### config.mk
export PLATFORM = ihp-sg13g2
export DESIGN_NAME = ram_req_ctrl
export DESIGN_NICKNAME = d
export VERILOG_FILES = /design/src/rtl/ram_req_ctrl_pkg.sv /design/src/rtl/ram_rsp_fifo.sv /design/src/rtl/ram_req_ctrl.sv
export SDC_FILE = /design/constraint.sdc
export NUM_CORES = 1
export LEC_CHECK = 0
export BUFFER_PORTS_ARGS = -buffer_cell sg13g2_buf_2
export CAP_MARGIN = 10
export CORE_ASPECT_RATIO = 1.25
export CORE_MARGIN = 17
export CORE_UTILIZATION = 50
export CTS_CLUSTER_DIAMETER = 200
export CTS_CLUSTER_SIZE = 4
export DETAILED_ROUTE_END_ITERATION = 10
export PLACE_DENSITY_LB_ADDON = 0.25
export SKIP_CTS_REPAIR_TIMING = 1
export SLEW_MARGIN = 40
export SYNTH_ARGS = -nofsm -noshare
export SYNTH_HDL_FRONTEND = slang
export SYNTH_SLANG_ARGS = --single-unit
### constraint.sdc
create_clock -name clk -period 2.95 [get_ports clk]
set_input_delay 0.59 -clock clk [delete_from_list [all_inputs] [get_ports clk]]
set_output_delay 0.59 -clock clk [all_outputs]
set_load 0.02 [all_outputs]
### src/rtl/ram_req_ctrl_pkg.sv
// rtl/ram_req_ctrl_pkg.sv - shared types, defaults and width helpers for the SRAM request front-end
package ram_req_ctrl_pkg;

    localparam int ADDR_WIDTH_DEF = 9;
    localparam int DATA_WIDTH_DEF = 32;
    localparam int NUM_WMASKS_DEF = 4;
    localparam int MEMD_DEF       = 512;
    localparam int RD_LATENCY_DEF = 2;
    localparam int RSP_DEPTH_DEF  = 2;

    typedef struct packed {
        logic valid;
        logic err;
    } inflight_t;

    // Bits needed to hold the values 0..n inclusive.
    function automatic int cnt_width(input int n);
        return (n < 1) ? 1 : $clog2(n + 1);
    endfunction

    // Bits needed to index n entries; never zero.
    function automatic int ptr_width(input int n);
        return (n < 2) ? 1 : $clog2(n);
    endfunction

endpackage

### src/rtl/ram_rsp_fifo.sv
// rtl/ram_rsp_fifo.sv - small response FIFO with registered head outputs
module ram_rsp_fifo
    import ram_req_ctrl_pkg::*;
#(
    parameter int DEPTH = 2,
    parameter int WIDTH = 33
) (
    input  logic             clk,
    input  logic             rst,
    input  logic             push,
    input  logic [WIDTH-1:0] push_data,
    input  logic             pop,
    output logic             head_valid,
    output logic [WIDTH-1:0] head_data
);

    localparam int PW = ptr_width(DEPTH);
    localparam int CW = cnt_width(DEPTH);
    localparam logic [CW-1:0] FULL_CNT = CW'(DEPTH);

    logic [WIDTH-1:0] mem [DEPTH];
    logic [PW-1:0]    rd_ptr;
    logic [PW-1:0]    wr_ptr;
    logic [PW-1:0]    rd_nxt;
    logic [PW-1:0]    wr_nxt;
    logic [CW-1:0]    count;
    logic [CW-1:0]    count_nxt;
    logic             do_pop;
    logic [WIDTH-1:0] head_nxt;

    function automatic logic [PW-1:0] ptr_inc(input logic [PW-1:0] p);
        return (p == PW'(DEPTH - 1)) ? '0 : p + PW'(1);
    endfunction

    always_comb begin
        do_pop    = pop && (count != '0);
        rd_nxt    = do_pop ? ptr_inc(rd_ptr) : rd_ptr;
        wr_nxt    = push ? ptr_inc(wr_ptr) : wr_ptr;
        count_nxt = count;
        if (push && !do_pop) begin
            count_nxt = count + CW'(1);
        end else if (!push && do_pop) begin
            count_nxt = count - CW'(1);
        end
        // The head register is loaded with whatever will sit at rd_nxt after this edge;
        // when that slot is the one being written now, bypass the array.
        if (count_nxt == '0) begin
            head_nxt = '0;
        end else if (push && (rd_nxt == wr_ptr)) begin
            head_nxt = push_data;
        end else begin
            head_nxt = mem[rd_nxt];
        end
    end

    always_ff @(posedge clk) begin
        if (push) begin
            mem[wr_ptr] <= push_data;
        end
    end

    always_ff @(posedge clk) begin
        if (rst) begin
            rd_ptr     <= '0;
            wr_ptr     <= '0;
            count      <= '0;
            head_valid <= 1'b0;
            head_data  <= '0;
        end else begin
            rd_ptr     <= rd_nxt;
            wr_ptr     <= wr_nxt;
            count      <= count_nxt;
            head_valid <= (count_nxt != '0);
            head_data  <= head_nxt;
        end
    end

    a_no_push_on_full: assert property (@(posedge clk) disable iff (rst)
        !(push && !do_pop && (count == FULL_CNT)));

endmodule

### src/rtl/ram_req_ctrl.sv
// rtl/ram_req_ctrl.sv - core load/store front-end for the banked 1rw SRAM wrapper, port 0
module ram_req_ctrl
    import ram_req_ctrl_pkg::*;
#(
    parameter int ADDR_WIDTH = ADDR_WIDTH_DEF,
    parameter int DATA_WIDTH = DATA_WIDTH_DEF,
    parameter int NUM_WMASKS = NUM_WMASKS_DEF,
    parameter int MEMD       = MEMD_DEF,
    parameter int RD_LATENCY = RD_LATENCY_DEF,
    parameter int RSP_DEPTH  = RSP_DEPTH_DEF
) (
    input  logic                  clk,
    input  logic                  rst,
    input  logic                  req_valid,
    output logic                  req_ready,
    input  logic                  req_we,
    input  logic [NUM_WMASKS-1:0] req_wmask,
    input  logic [ADDR_WIDTH-1:0] req_addr,
    input  logic [DATA_WIDTH-1:0] req_wdata,
    output logic                  rsp_valid,
    input  logic                  rsp_ready,
    output logic [DATA_WIDTH-1:0] rsp_rdata,
    output logic                  rsp_err,
    output logic                  ram_csb,
    output logic                  ram_web,
    output logic [NUM_WMASKS-1:0] ram_wmask,
    output logic [ADDR_WIDTH-1:0] ram_addr,
    output logic [DATA_WIDTH-1:0] ram_din,
    input  logic [DATA_WIDTH-1:0] ram_dout
);

    localparam int CW = cnt_width(RSP_DEPTH);
    localparam logic [CW-1:0]         CREDIT_MAX = CW'(RSP_DEPTH);
    localparam logic [ADDR_WIDTH:0]   MEMD_LIM   = (ADDR_WIDTH + 1)'(MEMD);

    generate
        if (RD_LATENCY < 1 || RSP_DEPTH < 1 || MEMD < 1 || MEMD > (1 << ADDR_WIDTH)
            || NUM_WMASKS * 8 != DATA_WIDTH) begin : g_bad_params
            $error("ram_req_ctrl: illegal parameter combination");
        end
    endgenerate

    logic                         in_range;
    logic                         fire;
    logic                         load_fire;
    logic                         pop;
    logic [CW-1:0]                credits;
    inflight_t [RD_LATENCY-1:0]   pipe;
    logic                         fifo_push;
    logic [DATA_WIDTH:0]          fifo_din;
    logic                         fifo_valid;
    logic [DATA_WIDTH:0]          fifo_dout;

    assign in_range  = ({1'b0, req_addr} < MEMD_LIM);
    // Stores never need a credit; loads wait until the FIFO is guaranteed room.
    assign req_ready = !rst && (req_we || (credits != '0));
    assign fire      = req_valid && req_ready;
    assign load_fire = fire && !req_we;

    assign ram_csb   = !(fire && in_range);
    assign ram_web   = !(fire && req_we);
    assign ram_wmask = fire ? req_wmask : '0;
    assign ram_addr  = req_addr;
    assign ram_din   = req_wdata;

    // Out-of-range loads still travel the pipe so responses stay in issue order.
    always_ff @(posedge clk) begin
        if (rst) begin
            pipe <= '0;
        end else begin
            pipe[0] <= inflight_t'{valid: load_fire, err: !in_range};
            for (int i = 1; i < RD_LATENCY; i++) begin
                pipe[i] <= pipe[i-1];
            end
        end
    end

    assign fifo_push = pipe[RD_LATENCY-1].valid;
    assign fifo_din  = pipe[RD_LATENCY-1].err ? {1'b1, {DATA_WIDTH{1'b0}}} : {1'b0, ram_dout};
    assign pop       = fifo_valid && rsp_ready;

    always_ff @(posedge clk) begin
        if (rst) begin
            credits <= CREDIT_MAX;
        end else if (load_fire && !pop) begin
            credits <= credits - CW'(1);
        end else if (!load_fire && pop) begin
            credits <= credits + CW'(1);
        end
    end

    a_credit_underflow: assert property (@(posedge clk) disable iff (rst)
        !(load_fire && !pop && (credits == '0)));
    a_credit_overflow: assert property (@(posedge clk) disable iff (rst)
        !(pop && !load_fire && (credits == CREDIT_MAX)));

    ram_rsp_fifo #(
        .DEPTH (RSP_DEPTH),
        .WIDTH (DATA_WIDTH + 1)
    ) u_rsp_fifo (
        .clk        (clk),
        .rst        (rst),
        .push       (fifo_push),
        .push_data  (fifo_din),
        .pop        (pop),
        .head_valid (fifo_valid),
        .head_data  (fifo_dout)
    );

    assign rsp_valid = fifo_valid;
    assign rsp_rdata = fifo_dout[DATA_WIDTH-1:0];
    assign rsp_err   = fifo_dout[DATA_WIDTH];

endmodule

Word level (Yosys, flattened, before mapping)
Memories as Yosys holds them, arrays and structs flattened. A register that Yosys moved wholly into a read port is not among the register bits.
Index checks and enable logic that the tools add are counted.
{ "totals": {"reg_bits": 42, "memories": 1, "word_cells": 53, "ram_bits": 64} }
{ "op_classes": {"muxes": 11, "add_sub_neg": 6, "n_reduce_logical": 26, "n_eq_ne": 1} }
{ "mem_list": {"columns": ["memory", "words", "word_bits", "rd", "rd_ports_with_merged_regs", "wr", "line_no", "source"], "rows": [
  ["u_rsp_fifo.mem", 2, 32, 1, 1, 1, "ram_rsp_fifo.sv:21", "logic [WIDTH-1:0] mem [DEPTH];"]
]} }
{ "op_table": {"columns": ["operator", "n"], "rows": [
  ["two-way mux 33 bit", 1],
  ["logical AND 1 bit", 11],
  ["logical NOT 1 bit", 8],
  ["two-way mux 2 bit", 4],
  ["nonzero test 2 bit", 4],
  ["two-way mux 1 bit", 5],
  ["adder 2 x 1 -> 2 bit (second input constant)", 2],
  ["two-way mux 4 bit", 1],
  ["subtractor 2 x 1 -> 2 bit (second input constant)", 2],
  ["adder 1 bit (second input constant)", 2],
  ["logical NOT 2 bit", 1],
  ["OR reduction 2 bit", 1],
  ["equality test 1 bit", 1],
  ["logical OR 1 bit", 1]
]} }

Depth between registers and ports, before layout
{ "logic_depth": {"word_depth": 9, "ltp_mapped": 9, "depth_no_buf": 5} }

Cells and area by module
From an unflattened synthesis, not the netlist that was laid out.
{ "unflattened": {"cells_unflattened": 428, "hier_area_um2": 9266.1} }
{ "by_module_without_submodules": {"columns": ["mod", "area_each_um2", "seq_area_each_um2", "n_inst", "cells_each"], "rows": [
  ["ram_rsp_fifo", 8496.8, 5094.8, 1, 356],
  ["ram_req_ctrl", 769.3, 196.0, 1, 72]
]} }

Worst setup path after synthesis
No wires, ideal clock.
{ "synth_path": {"path_kind": "in2out", "from": "input rst", "to": "output ram_wmask[0]", "path_slack_ps": 1101, "required_time_ps": 2360, "n_path_buf": 2, "cell_stages": 5, "arrival_time_ps": 1259, "path_cell_list": "buf_2 > nor2_1 > and2_1 > buf_1 > and2_1"} }
{ "synth_between": {"elab_chain_cells": 4} }
{ "synth_rtl": {"columns": ["item", "line_no", "source"], "rows": [
  ["start, declared", "ram_req_ctrl.sv:13", "input logic rst,"],
  ["logical NOT 1 bit", "ram_req_ctrl.sv:56", "assign req_ready = !rst && (req_we || (credits != '0));"],
  ["logical AND 1 bit", "ram_req_ctrl.sv:56", null],
  ["net req_ready", "ram_req_ctrl.sv:15", "output logic req_ready,"],
  ["logical AND 1 bit", "ram_req_ctrl.sv:57", "assign fire = req_valid && req_ready;"],
  ["two-way mux 4 bit", "ram_req_ctrl.sv:62", "assign ram_wmask = fire ? req_wmask : '0;"],
  ["end, declared", "ram_req_ctrl.sv:26", "output logic [NUM_WMASKS-1:0] ram_wmask,"]
]} }
The timed path passes the listed nets, and every way through them passes these cells.

Worst setup path in the final report
{ "layout_path": {"from": "input req_we", "to": "output ram_wmask[0]"} }
{ "layout_between": {"elab_chain_cells": 4} }
{ "layout_rtl": {"columns": ["item", "line_no", "source"], "rows": [
  ["start, declared", "ram_req_ctrl.sv:16", "input logic req_we,"],
  ["logical OR 1 bit", "ram_req_ctrl.sv:56", null],
  ["logical AND 1 bit", "ram_req_ctrl.sv:56", null],
  ["logical AND 1 bit", "ram_req_ctrl.sv:57", null],
  ["two-way mux 4 bit", "ram_req_ctrl.sv:62", null]
]} }
No other way between the ends.

==> results.yml <==
status:
  outcome: "finished with violations"
  failed_checks: "max-fanout violations"
critical_path:
  worstSetupStartpointType: "input pin"
  worst-r2r-setup-slack_ns: 1.33
  critPathRequiredTime_ns: 2.36
  worstSetupEndpointType: "primary output"
  cp_max_fo: 6
  crit_type: "input pin to primary output"
  arrival_ns: 1.18
detailed_routing:
  drc: 0
  ant_nets: 0
  dr.pass1.iters: 4
  wl_um: 15780
  wl_metal4_um: 512
  drt-metal2-wl_um: 8126
  num_vias: 3525
  routed-wl-metal3_um: 7136
  vias_per_cell: 5.569
  drt-initial-drc-count: 230
  avgRoutedWirePerCell_um: 24.93
yosys:
  synth_comb_area_leader: "simple AND/OR/NAND/NOR gates"
  synth_xor_area_share_pct: 0.6263
  synth-compound-area-share_pct: 4.365
  syn_area_per_cell_um2: 19.93
  synth_top_area_share_pct: 55.49
  yosysSeqAreaShare_pct: 55.49
  synthFlopType: "dfrbpq_1"
  yosys_warnings: 1
  postSynthCellCount: 465
  synth-simple-area-share_pct: 16.93
  synth_mux_area_share_pct: 12.72
  syn-cell-area_um2: 9270
  synth_area_leaders: "dfrbpq_1, mux2_1, nand3_1"
  ys_ff_latch: 105
  synth.most_common_cell: "dfrbpq_1"
  synth_common_cells: "dfrbpq_1, mux2_1, nand3_1"
  synth_top_area_cell: "dfrbpq_1"
  synth.distinct_cells: 28
global_routing:
  grt.total_usage_pct: 7.522
  grt_overflow_total: 0
  grt_max_degree: 17
  antenna_found_initial: 0
  grt_pass1_wl_um: 24470
  grt_pass1_vias: 3696
finish:
  drive_above_1_share_pct: 16.43
  n_antenna_cell: 0
  nets: 710
  instances_no_fill: 633
  area_delta_synth_final_pct: 18.26
  postLayoutCoreUtil_pct: 61.23
timing:
  rsz0062_at_grt: "no"
  finalCriticalPeriod_ns: 1.768
  drv_fanout: 1
  max_freq_mhz: 565.7
  fin_crit_sh_pct: 59.93
  fin_setup_tns_ns: 0
  holdWs_ns: 0.2582
  relSlewSlack_pct: 85.92
  drv_slew: 0
  hold_viol: 0
  setup_viol: 0
  timing_worst_slew_pin_value_ns: 0.3530
  finClkSkew_ns: 0.005989
power:
  powerDensity_nw_per_um2: 336.6
  irDropWorstVdd_v: 0.005568
  p_leak_nw: 499.8
placement:
  hpwlAfterDp_um: 12050
  dp.cells: 609
  gp_congestion: 0.5474
  portBuffers: 80
clocking:
  cts_inserted_buffers: 17
  clk_latency_ns: 0.30
  htreeDepth: 4
  clk_pin_slew_worst_paths_ns: 0.03
  clk_path_buf_depth: 2
  clock-root-buffer: "buf_8"
  cts.sinks: 105
  cts_tree: "built"
die:
  die_area_um2: 29010
  rows: 39
  taps: 0
  core_area_um2: 17900
  fp.dieH_um: 186.2
  die_w_um: 155.8
  io_pins: 164
  start_util_pct: 51.78
job:
  maxCapViolCount: 0
worst_hold_path:
  hold_path.class: "flop to flop"
stage by stage:
stage / area (µm²) / power (mW) / worst slack (ns)
2_1_floorplan: 10020 / 2.438 / 1.101
3_3_place_gp: 10180 / 2.474 / 1.033
3_5_place_dp: 10180 / 2.486 / 0.9452
4_1_cts: 10960 / 3.713 / 1.175
5_1_grt: 10960 / 3.813 / 1.106
6_report: 10960 / 3.690 / 1.182
cell families (layout without fill, tap and decap cells):
family	after synthesis	count (layout)
AOI/OAI and AO/OA	44	44
xor gates and xnor gates	4	4
buffers and inverters	86	150
DFF	105	105
muxes	65	65
other	2	106
and+or+nand+nor	159	159
state kept, by name, indices dropped and copies added, names as in the netlist:
signal                 cells
credits                    2
fifo_push                  1
pipe                       1
u_rsp_fifo.count           2
u_rsp_fifo.head_data      32
u_rsp_fifo.head_valid      1
u_rsp_fifo.mem            64
u_rsp_fifo.rd_ptr          1
u_rsp_fifo.wr_ptr          1
path summary, 6_finish.rpt:
path,end,cells after the start,from
setup reg to reg,u_rsp_fifo.head_data[8]$_SDFF_PP0_,8,u_rsp_fifo.count[0]$_SDFF_PP0_
hold reg to reg,fifo_push$_SDFF_PP0_,1,pipe[1]$_SDFF_PP0_
setup / recovery,ram_wmask[0],6,req_we
hold / removal,fifo_push$_SDFF_PP0_,1,pipe[1]$_SDFF_PP0_
cell usage in the layout (no fill, tap or decap):
cell type	instances
a21oi_1	7
a21oi_2	1
and2_1	7
and3_1	33
and4_2	1
buf_1	41
buf_16	16
buf_2	80
buf_8	1
dfrbpq_1	105
inv_1	12
mux2_1	65
nand2_1	4
nand2b_1	3
nand3_1	65
nor2_1	5
nor2b_1	4
nor3_1	2
nor3_2	1
nor4_1	1
o21ai_1	36
or2_1	29
or2_2	4
tiehi	105
tielo	1
xnor2_1	2
xor2_1	2
cell type report:
class | instances | area [µm²]
fillers | 932 | 6940
flip-flops and latches | 105 | 5144
multi-input cells | 272 | 3211
repair buffers | 121 | 1023
tie cells | 106 | 769.3
clock buffers | 17 | 749.3
clock inverters | 7 | 38.10
inverters | 5 | 27.22
layer usage:
| layer | up-vias | GRT usage (%) | share of wire, % |
|---|---|---|---|
| Metal1 | 1866 | - | - |
| Metal2 | 1568 | 18.06 | 51 |
| Metal3 | 87 | 12.08 | 45 |
| Metal4 | 4 | 0.6595 | 3.2 |
| Metal5 | - | 0 | 0.038 |
where the power goes:
part | total (mW) | switching [mW] | internal [mW]
combinational | 0.271 | 0.116 | 0.155
sequential | 2.20 | 0.0607 | 2.14
clock | 1.22 | 0.399 | 0.819
total | 3.69 | 0.575 | 3.11
worst max-delay path: stages:
cell	delay, ns
buf_2	0.06
nor3_1	0.04
nor2_1	0.10
and2_1	0.17
and2_1	0.12
buf_2	0.10
(Power assumes the default switching activity.)
